`src/rtl/seq_detect_param.sv`:
```
// Parametrised serial pattern detector with run-time pattern load, overlap select and saturating match counter.
// detect is combinational in the cycle the final bit is presented; no backpressure, bits arrive under din_valid.
module seq_detect_param #(
    parameter int                 PAT_LEN   = 4,
    parameter int                 CNT_W     = 8,
    parameter logic [PAT_LEN-1:0] PAT_RESET = PAT_LEN'(4'b1010)
) (
    input  logic               clk,
    input  logic               reset,
    input  logic               din_valid,
    input  logic               din,
    input  logic               pat_load,
    input  logic [PAT_LEN-1:0] pat_in,
    input  logic               overlap_en,
    input  logic               count_clr,
    output logic               detect,
    output logic [CNT_W-1:0]   match_count
);

    localparam int                FILL_W   = $clog2(PAT_LEN);
    localparam logic [FILL_W-1:0] FILL_MAX = FILL_W'(PAT_LEN - 1);

    logic [PAT_LEN-1:0] pat_r;
    logic [PAT_LEN-2:0] hist;
    logic [PAT_LEN-2:0] hist_shift;
    logic [FILL_W-1:0]  fill;
    logic               accept;
    logic               match;

    assign accept = din_valid & ~pat_load & ~reset;
    assign match  = accept && (fill == FILL_MAX) && ({hist, din} == pat_r);
    assign detect = match;

    // With a 2-bit pattern the history is a single bit, so there is nothing to shift through.
    generate
        if (PAT_LEN == 2) begin : g_hist_one
            assign hist_shift = din;
        end else begin : g_hist_shift
            assign hist_shift = {hist[PAT_LEN-3:0], din};
        end
    endgenerate

    always_ff @(posedge clk) begin
        if (reset) begin
            pat_r <= PAT_RESET;
            hist  <= '0;
            fill  <= '0;
        end else if (pat_load) begin
            pat_r <= pat_in;
            hist  <= '0;
            fill  <= '0;
        end else if (accept) begin
            if (match && !overlap_en) begin
                hist <= '0;
                fill <= '0;
            end else begin
                hist <= hist_shift;
                if (fill != FILL_MAX)
                    fill <= fill + FILL_W'(1);
            end
        end
    end

    // Clear wins over a simultaneous detect; the count sticks at all-ones.
    always_ff @(posedge clk) begin
        if (reset)
            match_count <= '0;
        else if (count_clr)
            match_count <= '0;
        else if (match && !(&match_count))
            match_count <= match_count + CNT_W'(1);
    end

endmodule

```
`config.mk`:
```
export PLATFORM = ihp-sg13g2
export DESIGN_NAME = seq_detect_param
export DESIGN_NICKNAME = d
export VERILOG_FILES = /design/src/rtl/seq_detect_param.sv
export SDC_FILE = /design/constraint.sdc
export NUM_CORES = 1
export LEC_CHECK = 0
export BUFFER_PORTS_ARGS = -buffer_cell sg13g2_buf_2
export CAP_MARGIN = 25
export CORE_AREA = 20 20 83 86
export DETAILED_ROUTE_END_ITERATION = 8
export DIE_AREA = 0 0 103 106
export PLACE_DENSITY = 0.75
export SLEW_MARGIN = 20
export SYNTH_ARGS = -nofsm -noshare
export SYNTH_HDL_FRONTEND = slang
export SYNTH_SLANG_ARGS = --single-unit
```
`constraint.sdc`:
```
create_clock -name clk -period 2.94 [get_ports clk]
set_input_delay 0.588 -clock clk [delete_from_list [all_inputs] [get_ports clk]]
set_output_delay 0.588 -clock clk [all_outputs]
set_load 0.1 [all_outputs]
```
`ihp-sg13g2_excerpts/config.mk`:
```
# Some lines of ihp-sg13g2/config.mk
# A value set with ?= is a default, which the design's own settings replace.
export DONT_USE_CELLS += \
sg13g2_lgcp_1 \
sg13g2_sighold \
sg13g2_slgcp_1 \
sg13g2_dfrbp_2
export MIN_ROUTING_LAYER    ?= Metal2
export MAX_ROUTING_LAYER    ?= Metal5
```
`ihp-sg13g2_excerpts/tech.lef`:
```
# Some lines of ihp-sg13g2/lef/sg13g2_tech.lef
LAYER Metal2
  TYPE ROUTING ;
  DIRECTION VERTICAL ;
  PITCH 0.48 ;
  WIDTH 0.20 ;
END Metal2
LAYER Metal3
  TYPE ROUTING ;
  DIRECTION HORIZONTAL ;
  PITCH 0.42 ;
  WIDTH 0.20 ;
END Metal3
LAYER Metal4
  TYPE ROUTING ;
  DIRECTION VERTICAL ;
  PITCH 0.48 ;
  WIDTH 0.20 ;
END Metal4
LAYER Metal5
  TYPE ROUTING ;
  DIRECTION HORIZONTAL ;
  PITCH 0.42 ;
  WIDTH 0.20 ;
END Metal5
# Some lines of ihp-sg13g2/lef/sg13g2_stdcell.lef
SITE CoreSite
  CLASS CORE ;
  SIZE 0.48 BY 3.78 ;
END CoreSite
```
`ihp-sg13g2_excerpts/setRC.tcl`:
```
# Some lines of ihp-sg13g2/setRC.tcl
# kohm/um and pF/um, for estimates until the routed wires are extracted.
set_layer_rc -layer Metal2 -resistance 2.53519E-03 -capacitance 1.69121E-04
set_layer_rc -layer Metal3 -resistance 1.54329E-03 -capacitance 1.82832E-04
set_layer_rc -layer Metal4 -resistance 6.31424E-04 -capacitance 1.66454E-04
set_layer_rc -layer Metal5 -resistance 6.84051E-04 -capacitance 8.57431E-05
set_wire_rc -signal -resistance 2.07259E-03 -capacitance 1.73072E-04
set_wire_rc -clock -resistance 2.48603E-03 -capacitance 1.44812E-04
```
`ihp-sg13g2_excerpts/cells.lib`:
```
/* An excerpt, not the whole library; the values are those that the flow read. It holds, for a
   selection of cell families, the type with the most instances after synthesis. Some cells of the
   worst setup path after synthesis are included. Some of that path's arcs have their delay table,
   with only the index points near the path's slews and loads. Further tables are examples, with
   their first few index points only. Everything else is left out. */
/* ihp-sg13g2/lib/sg13g2_stdcell_typ_1p20V_25C.lib */
library (sg13g2_stdcell_typ_1p20V_25C) {
  delay_model : table_lookup;
  capacitive_load_unit (1,pf);
  leakage_power_unit : "1pW";
  time_unit : "1ns";
  voltage_unit : "1V";
  input_threshold_pct_fall : 50;
  input_threshold_pct_rise : 50;
  nom_temperature : 25;
  nom_voltage : 1.2;
  output_threshold_pct_fall : 50;
  output_threshold_pct_rise : 50;
  slew_lower_threshold_pct_fall : 20;
  slew_lower_threshold_pct_rise : 20;
  slew_upper_threshold_pct_fall : 80;
  slew_upper_threshold_pct_rise : 80;
  operating_conditions (sg13g2_stdcell_typ_1p20V_25C) {
    process : 1;
    temperature : 25;
    voltage : 1.2;
  }
  power_lut_template (POWER_7x7ds1) {
    variable_1 : input_transition_time;
    variable_2 : total_output_net_capacitance;
  }
  lu_table_template (TIMING_DELAY_7x7ds1) {
    variable_1 : input_net_transition;
    variable_2 : total_output_net_capacitance;
  }
  power_lut_template (passive_POWER_7x1ds1) {
    variable_1 : input_transition_time;
  }
  cell (sg13g2_a21oi_1) {
    area : 9.072;
    cell_leakage_power : 114.477;
    pin (Y) {
      direction : "output";
      function : "!((A1*A2)+B1)";
    }
    pin (A1) {
      direction : "input";
      capacitance : 0.00301392;
      rise_capacitance : 0.00298592;
      fall_capacitance : 0.00304192;
    }
    pin (A2) {
      direction : "input";
      capacitance : 0.00304949;
      rise_capacitance : 0.00309582;
      fall_capacitance : 0.00300316;
    }
    pin (B1) {
      direction : "input";
      capacitance : 0.00287829;
      rise_capacitance : 0.0029488;
      fall_capacitance : 0.00280779;
    }
  }
  cell (sg13g2_buf_4) {
    area : 14.5152;
    pin (X) {
      direction : "output";
      function : "A";
      timing () {
        related_pin : "A";
        timing_sense : positive_unate;
        timing_type : combinational;
        cell_fall (TIMING_DELAY_7x7ds1) {
          index_1 ("0.0186, 0.0966, 0.174");
          index_2 ("0.001, 0.0936");
          values ( \
            "0.0624446, 0.126646", \
            "0.0998451, 0.165055", \
            "0.124525, 0.191821" \
          );
        }
      }
    }
    pin (A) {
      direction : "input";
      capacitance : 0.00370215;
      rise_capacitance : 0.0038592;
      fall_capacitance : 0.00354511;
    }
  }
  cell (sg13g2_dfrbpq_1) {
    area : 48.9888;
    cell_leakage_power : 510.516;
    pin (Q) {
      direction : "output";
      function : "IQ";
    }
    pin (CLK) {
      direction : "input";
      capacitance : 0.00276968;
      rise_capacitance : 0.00296935;
      fall_capacitance : 0.00253673;
      internal_power () {
        rise_power (passive_POWER_7x1ds1) {
          index_1 ("0.0186, 0.0966");
          values ( \
            "0.0110468, 0.0106605" \
          );
        }
      }
    }
    pin (D) {
      direction : "input";
      capacitance : 0.00141962;
      rise_capacitance : 0.00140953;
      fall_capacitance : 0.00142972;
    }
    pin (RESET_B) {
      direction : "input";
      capacitance : 0.00508666;
      rise_capacitance : 0.00509659;
      fall_capacitance : 0.00507838;
    }
    ff (IQ,IQN) {
      clear : "RESET_B'";
      clocked_on : "CLK";
      next_state : "D";
    }
  }
  cell (sg13g2_nand3_1) {
    area : 9.072;
    cell_leakage_power : 87.1848;
    pin (Y) {
      direction : "output";
      function : "!(A*B*C)";
    }
    pin (A) {
      direction : "input";
      capacitance : 0.00287977;
      rise_capacitance : 0.00291574;
      fall_capacitance : 0.0028438;
    }
    pin (B) {
      direction : "input";
      capacitance : 0.00300949;
      rise_capacitance : 0.00311491;
      fall_capacitance : 0.00290407;
    }
    pin (C) {
      direction : "input";
      capacitance : 0.00297917;
      rise_capacitance : 0.00310025;
      fall_capacitance : 0.00285809;
    }
  }
  cell (sg13g2_nor2_1) {
    area : 7.2576;
    cell_leakage_power : 82.9235;
    pin (Y) {
      direction : "output";
      function : "!(A+B)";
      timing () {
        related_pin : "B";
        timing_sense : negative_unate;
        timing_type : combinational;
        cell_rise (TIMING_DELAY_7x7ds1) {
          index_1 ("0.0186, 0.0966");
          index_2 ("0.039, 0.0648, 0.108");
          values ( \
            "0.257977, 0.406183, 0.654438", \
            "0.293381, 0.442158, 0.690831" \
          );
        }
      }
    }
    pin (A) {
      direction : "input";
      capacitance : 0.00304068;
      rise_capacitance : 0.00301218;
      fall_capacitance : 0.00306918;
    }
    pin (B) {
      direction : "input";
      capacitance : 0.00291906;
      rise_capacitance : 0.00299277;
      fall_capacitance : 0.00284534;
    }
  }
  cell (sg13g2_or2_1) {
    area : 9.072;
    pin (X) {
      direction : "output";
      function : "(A+B)";
      timing () {
        related_pin : "A";
        timing_sense : positive_unate;
        timing_type : combinational;
        cell_fall (TIMING_DELAY_7x7ds1) {
          index_1 ("0.0186, 0.0966, 0.174");
          index_2 ("0.001, 0.0234");
          values ( \
            "0.0927283, 0.157376", \
            "0.122088, 0.187558", \
            "0.142595, 0.209748" \
          );
        }
      }
    }
    pin (A) {
      direction : "input";
      capacitance : 0.00246875;
      rise_capacitance : 0.0024593;
      fall_capacitance : 0.00247819;
    }
    pin (B) {
      direction : "input";
      capacitance : 0.00229712;
      rise_capacitance : 0.00234896;
      fall_capacitance : 0.00224527;
    }
  }
  cell (sg13g2_or3_1) {
    area : 12.7008;
    pin (X) {
      direction : "output";
      function : "(A+B+C)";
      timing () {
        related_pin : "C";
        timing_sense : positive_unate;
        timing_type : combinational;
        cell_fall (TIMING_DELAY_7x7ds1) {
          index_1 ("0.0186, 0.0966");
          index_2 ("0.001, 0.0234");
          values ( \
            "0.11264, 0.18736", \
            "0.141305, 0.216676" \
          );
        }
      }
    }
    pin (A) {
      direction : "input";
      capacitance : 0.00259423;
      rise_capacitance : 0.00260481;
      fall_capacitance : 0.00258366;
    }
    pin (B) {
      direction : "input";
      capacitance : 0.00252763;
      rise_capacitance : 0.00256438;
      fall_capacitance : 0.00249088;
    }
    pin (C) {
      direction : "input";
      capacitance : 0.00240308;
      rise_capacitance : 0.00249939;
      fall_capacitance : 0.00230678;
    }
  }
  cell (sg13g2_xnor2_1) {
    area : 14.5152;
    cell_leakage_power : 194.767;
    pin (Y) {
      direction : "output";
      function : "!(A^B)";
      internal_power () {
        related_pin : "B";
        rise_power (POWER_7x7ds1) {
          index_1 ("0.0186, 0.0966");
          index_2 ("0.001, 0.0234");
          values ( \
            "0.00795466, 0.0079216", \
            "0.00761747, 0.00777512" \
          );
        }
      }
    }
    pin (A) {
      direction : "input";
      capacitance : 0.00562179;
      rise_capacitance : 0.00565498;
      fall_capacitance : 0.0055886;
    }
    pin (B) {
      direction : "input";
      capacitance : 0.00508831;
      rise_capacitance : 0.00510961;
      fall_capacitance : 0.00506701;
    }
  }
}
```
### Yosys cells after proc, flatten, opt, wreduce, memory -nomap -nowiden

Cells that the tools add are included.

| operators by class | value |
|---|---|
| add/subtract/negate cells | 2 |
| equal/unequal tests | 3 |
| muxes and demuxes | 3 |
| bitwise logic cells | 4 |
| reduce and logical (&&, ||, !) cells | 11 |

Operators with widths:

| kind | count |
|---|---|
| $add 8x1->8 const B | 1 |
| $reduce_and 8->1 | 1 |
| $eq 4x4->1 | 1 |
| $logic_and 1x1->1 | 4 |
| $mux 2 | 2 |
| $reduce_or 2->1 | 2 |
| $mux 3 | 1 |
| $add 2x1->2 const B | 1 |
| $and 1x1->1 | 2 |
| $eq 2x2->1 const B | 1 |
| $logic_not 1->1 | 2 |
| $ne 2x2->1 const B | 1 |
| $not 1->1 | 2 |
| $reduce_and 2->1 | 1 |
| $reduce_bool 2->1 | 1 |

| word-level totals | value |
|---|---|
| bits in registers | 17 |
| output and inout bits | 9 |

### Depth between registers and ports, before layout

| logic depth | value |
|---|---|
| word-level depth | 8 |
| gate-level depth with buffers | 7 |

### Worst setup path before layout

OpenSTA, ideal clock, no wires.

| timing | value |
|---|---|
| path type | input to output |
| start | in pat_load |
| end | out detect |
| arrival time | 1619 ps |
| data required time | 2352 ps |
| setup slack | 733 ps |
| stages | 5 |
| path through | or2_1 buf_4 or3_1 buf_4 nor2_1 |

| between the ends | value |
|---|---|
| cells in the longest elaborated chain, start to end | 5 |

RTL lines:

| element | RTL line | source |
|---|---|---|
| start: declaration | 12 | `input logic pat_load,` |
| $not 1->1 | 30 | `assign accept = din_valid & ~pat_load & ~reset;` |
| $and 1x1->1 (2 in series) | 30 |  |
| $logic_and 1x1->1 (2 in series) | 31 | `assign match = accept && (fill == FILL_MAX) && ({hist, din} == pat_r);` |
| end: declaration | 16 | `output logic detect,` |

Every way passes these cells.

### Final worst setup path

Ends and elaborated chain as after synthesis.

### Use of the excerpt's cells after synthesis

Cells by type:

| library cell | count | total area (um^2) |
|---|---|---|
| dfrbpq_1 | 17 | 832.8 |
| nor2_1 | 11 | 79.8 |
| xnor2_1 | 10 | 145.2 |
| a21oi_1 | 8 | 72.6 |
| nand3_1 | 6 | 54.4 |
| or2_1 | 4 | 36.3 |
| buf_4 | 2 | 29.0 |
| or3_1 | 1 | 12.7 |
| other types (15) | 33 | 393.7 |
| total | 92 | 1656.5 |

### Cell delays on the worst setup path before layout

OpenSTA, ideal clock, no wires.

| launch | value |
|---|---|
| path type | input to output |
| input arrival | 0.5880 ns |

Arc by arc:

| library cell | pins | edge in and out | input transition (ns) | fanout | load capacitance (pF) | arc delay (ns) |
|---|---|---|---|---|---|---|
| or2_1 | A to X | fall to fall | 0.0000 | 1 | 0.0036 | 0.0930 |
| buf_4 | A to X | fall to fall | 0.0293 | 6 | 0.0166 | 0.0784 |
| or3_1 | C to X | fall to fall | 0.0281 | 1 | 0.0036 | 0.1246 |
| buf_4 | A to X | fall to fall | 0.0360 | 9 | 0.0398 | 0.0978 |
| nor2_1 | B to Y | fall to rise | 0.0450 | 2 | 0.1029 | 0.6375 |

| at the end point | value |
|---|---|
| arrival time | 1.6194 ns |
| data required time | 2.3520 ns |
| setup slack | 0.7326 ns |

==> flow_summary.json <==
{
  "status": "complete, no violations",
  "timing.final.crit_share_pct": 65.69,
  "maxSlewViolCount": 0,
  "yosys.area.top_type": "dfrbpq_1",
  "fin_skew_ps": 6.081,
  "start_util_pct": 43.89,
  "cp-end-kind": "primary output",
  "pre_cts_ws_ps": 1008,
  "clock-sinks": 17,
  "irDropWorstVdd_v": 0.001786,
  "worst_pin_slew_ps": 299.7,
  "cp_top_family": "simple AND/OR/NAND/NOR gates",
  "grt_max_degree": 9,
  "critPathSlowestCell": "buf_2",
  "syn_inst": 92,
  "grt_use_total_pct": 3.940,
  "port-buffer-count": 19,
  "fin_nets": 143,
  "final_layout_size_suffix_gt1_share_pct": 24.06,
  "path_cells": "buf_2 > or2_1 > or3_1 > nor2_1 > buf_2",
  "core_area_mm2": 0.003774,
  "p_leak_nw": 119.1,
  "powerDensity_mw_per_mm2": 216.7,
  "cpPeakStageDelay_ps": 240,
  "globalplace.congestion": 0.5086,
  "first_global_vias": 752,
  "drt-initial-drc-count": 30,
  "area_delta_synth_final_pct": 18.40,
  "fmax_ghz": 0.5178,
  "cp_max_fo": 7,
  "setup_viol": 0,
  "ys_warn_count": 1,
  "fp.dieW_um": 103,
  "synth_seq_cells": 17,
  "cp.required_ps": 2350,
  "yosysTopAreaCellShare_pct": 50.27,
  "ioPinCount": 20,
  "cts_tree": "done",
  "drv_cap": 0,
  "diodes": 0,
  "critPathKind": "in2out",
  "finalCriticalPeriod_ps": 1931,
  "clk_pin_slew_worst_paths_ps": 50,
  "wirelength_mm": 2.810,
  "post-cts-setup-buffer-count": 0,
  "cts_hold_buf": 0,
  "netlist_area_mm2": 0.001657,
  "startpoint_type": "input pin",
  "drv_fanout": 0,
  "p_total_uw": 424.9,
  "rows": 16,
  "clk_path_buf_depth": 2,
  "via_per_inst": 5.331,
  "antenna_found_initial": 0,
  "drc": 0,
  "synth_area_leaders": "dfrbpq_1, xnor2_1, nor4_2",
  "cp_common_cell": "buf_2",
  "num_vias": 709,
  "min-delay-path-class": "reg2reg",
  "ctsResizeCount": 0,
  "cts_root_buf": "buf_2",
  "ant_nets": 0,
  "hold_viol_final": 0,
  "layout_setup_ws_ps": 1009,
  "netlist-cell-type-count": 23,
  "drt_first_pass_iters": 4,
  "dp_hpwl_mm": 2.120,
  "wl_per_cell_um": 21.13,
  "rsz0062_at_grt": "no",
  "grt_pass1_wl_mm": 4.600,
  "die_y_um": 106,
  "synth-seq-area-share_pct": 50.27,
  "tns_ps": 0,
  "syn_area_per_cell_um2": 18.01,
  "maxSlewHeadroom_pct": 88.05,
  "die-area_mm2": 0.01092,
  "numCtsBuffers": 5,
  "clock_latency_ps": 190,
  "overflow": 0,
  "cts_max_level": 2,
  "cp_num_buf_inv": 2,
  "taps": 0,
  "arrival_ps": 1340
}
[cell families after synthesis]
group / after synthesis / synth area share, %
compound gates: 9 / 5.257
xor+xnor: 10 / 8.762
buf+inv: 7 / 4.600
flops: 17 / 50.27
mux: 2 / 2.410
other cells: 1 / 0.4381
simple gates: 46 / 28.26
[path summary, 6_finish.rpt]
kind | from | to | slack, ps | cells after the start
worst max-delay path | pat_load | detect | 1010 | 5
worst min-delay path | fill[0] | fill[0] | 320 | 2
worst max register to register | hist[1] | fill[0] | 1730 | 6
worst min register to register | fill[0] | fill[0] | 320 | 2
[routing by layer]
layer   GRT usage (%)  part of all wire [%]  up-vias  wire [um]
Metal5              0                     0        -          0
Metal2          10.34                    54      301       1529
Metal1              -                     -      390          -
Metal3          6.057                    43       18       1195
Metal4              0                   3.0        0         85
[placed cells by master (no fill, tap or decap), drive strengths merged, types with 2 or more instances in the layout]
master,netlist,routed
mux2,2,2
nor4,4,4
or3,2,2
buf,4,26
inv,3,6
nand2,4,4
nor2,11,11
dfrbpq,17,17
tiehi,1,17
a21oi,8,8
nand2b,5,5
xnor2,10,10
nor3,4,4
nand4,3,3
or2,4,4
nand3,6,6
nor2b,2,2
[cell usage after synthesis (all sizes together)]
| cell type | instances |
|---|---|
| a21oi | 8 |
| nor2 | 11 |
| or3 | 2 |
| nand3 | 6 |
| nor3 | 4 |
| or2 | 4 |
| nand4 | 3 |
| nand2 | 4 |
| xnor2 | 10 |
| dfrbpq | 17 |
| mux2 | 2 |
| nand2b | 5 |
| buf | 4 |
| nor4 | 4 |
| tiehi | 1 |
| and4 | 1 |
| a221oi | 1 |
| inv | 3 |
| nor2b | 2 |
[layout make-up]
type / instances / area (um^2)
Clock buffer: 5 / 45.36
Inverter: 3 / 16.33
Multi-Input combinational cell: 67 / 740.3
Timing Repair Buffer: 21 / 186.9
Sequential cell: 17 / 832.8
Fill cell: 221 / 1813
Tie cell: 17 / 123.4
Clock inverter: 3 / 16.33
[registers in the layout (all words and copies together) (netlist names)]
signal,flops
match_count,8
pat_r,4
hist,3
fill,2
[where the power goes]
part           switching, mW  internal (mW)
clock network         0.0525         0.0368
logic                 0.0104         0.0100
registers            0.00173          0.313
[worst min-delay path: stages (launching register included)]
cell	delay, ps
dfrbpq_1	190
nor2_1	60
nor3_1	40
[per-stage QoR]
stage | hold WS (ps) | utilization (%) | cells | cell area (um^2)
2_1_floorplan | 282.4 | - | 108 | 1773
3_3_place_gp | 298.1 | 50.34 | 125 | 1900
5_1_grt | 328.0 | 51.97 | 133 | 1961
4_1_cts | 315.1 | 51.97 | 133 | 1961
6_report | 315.1 | 51.97 | 133 | 1961
3_5_place_dp | 298.4 | 50.34 | 125 | 1900
(Power assumes the default switching activity.)
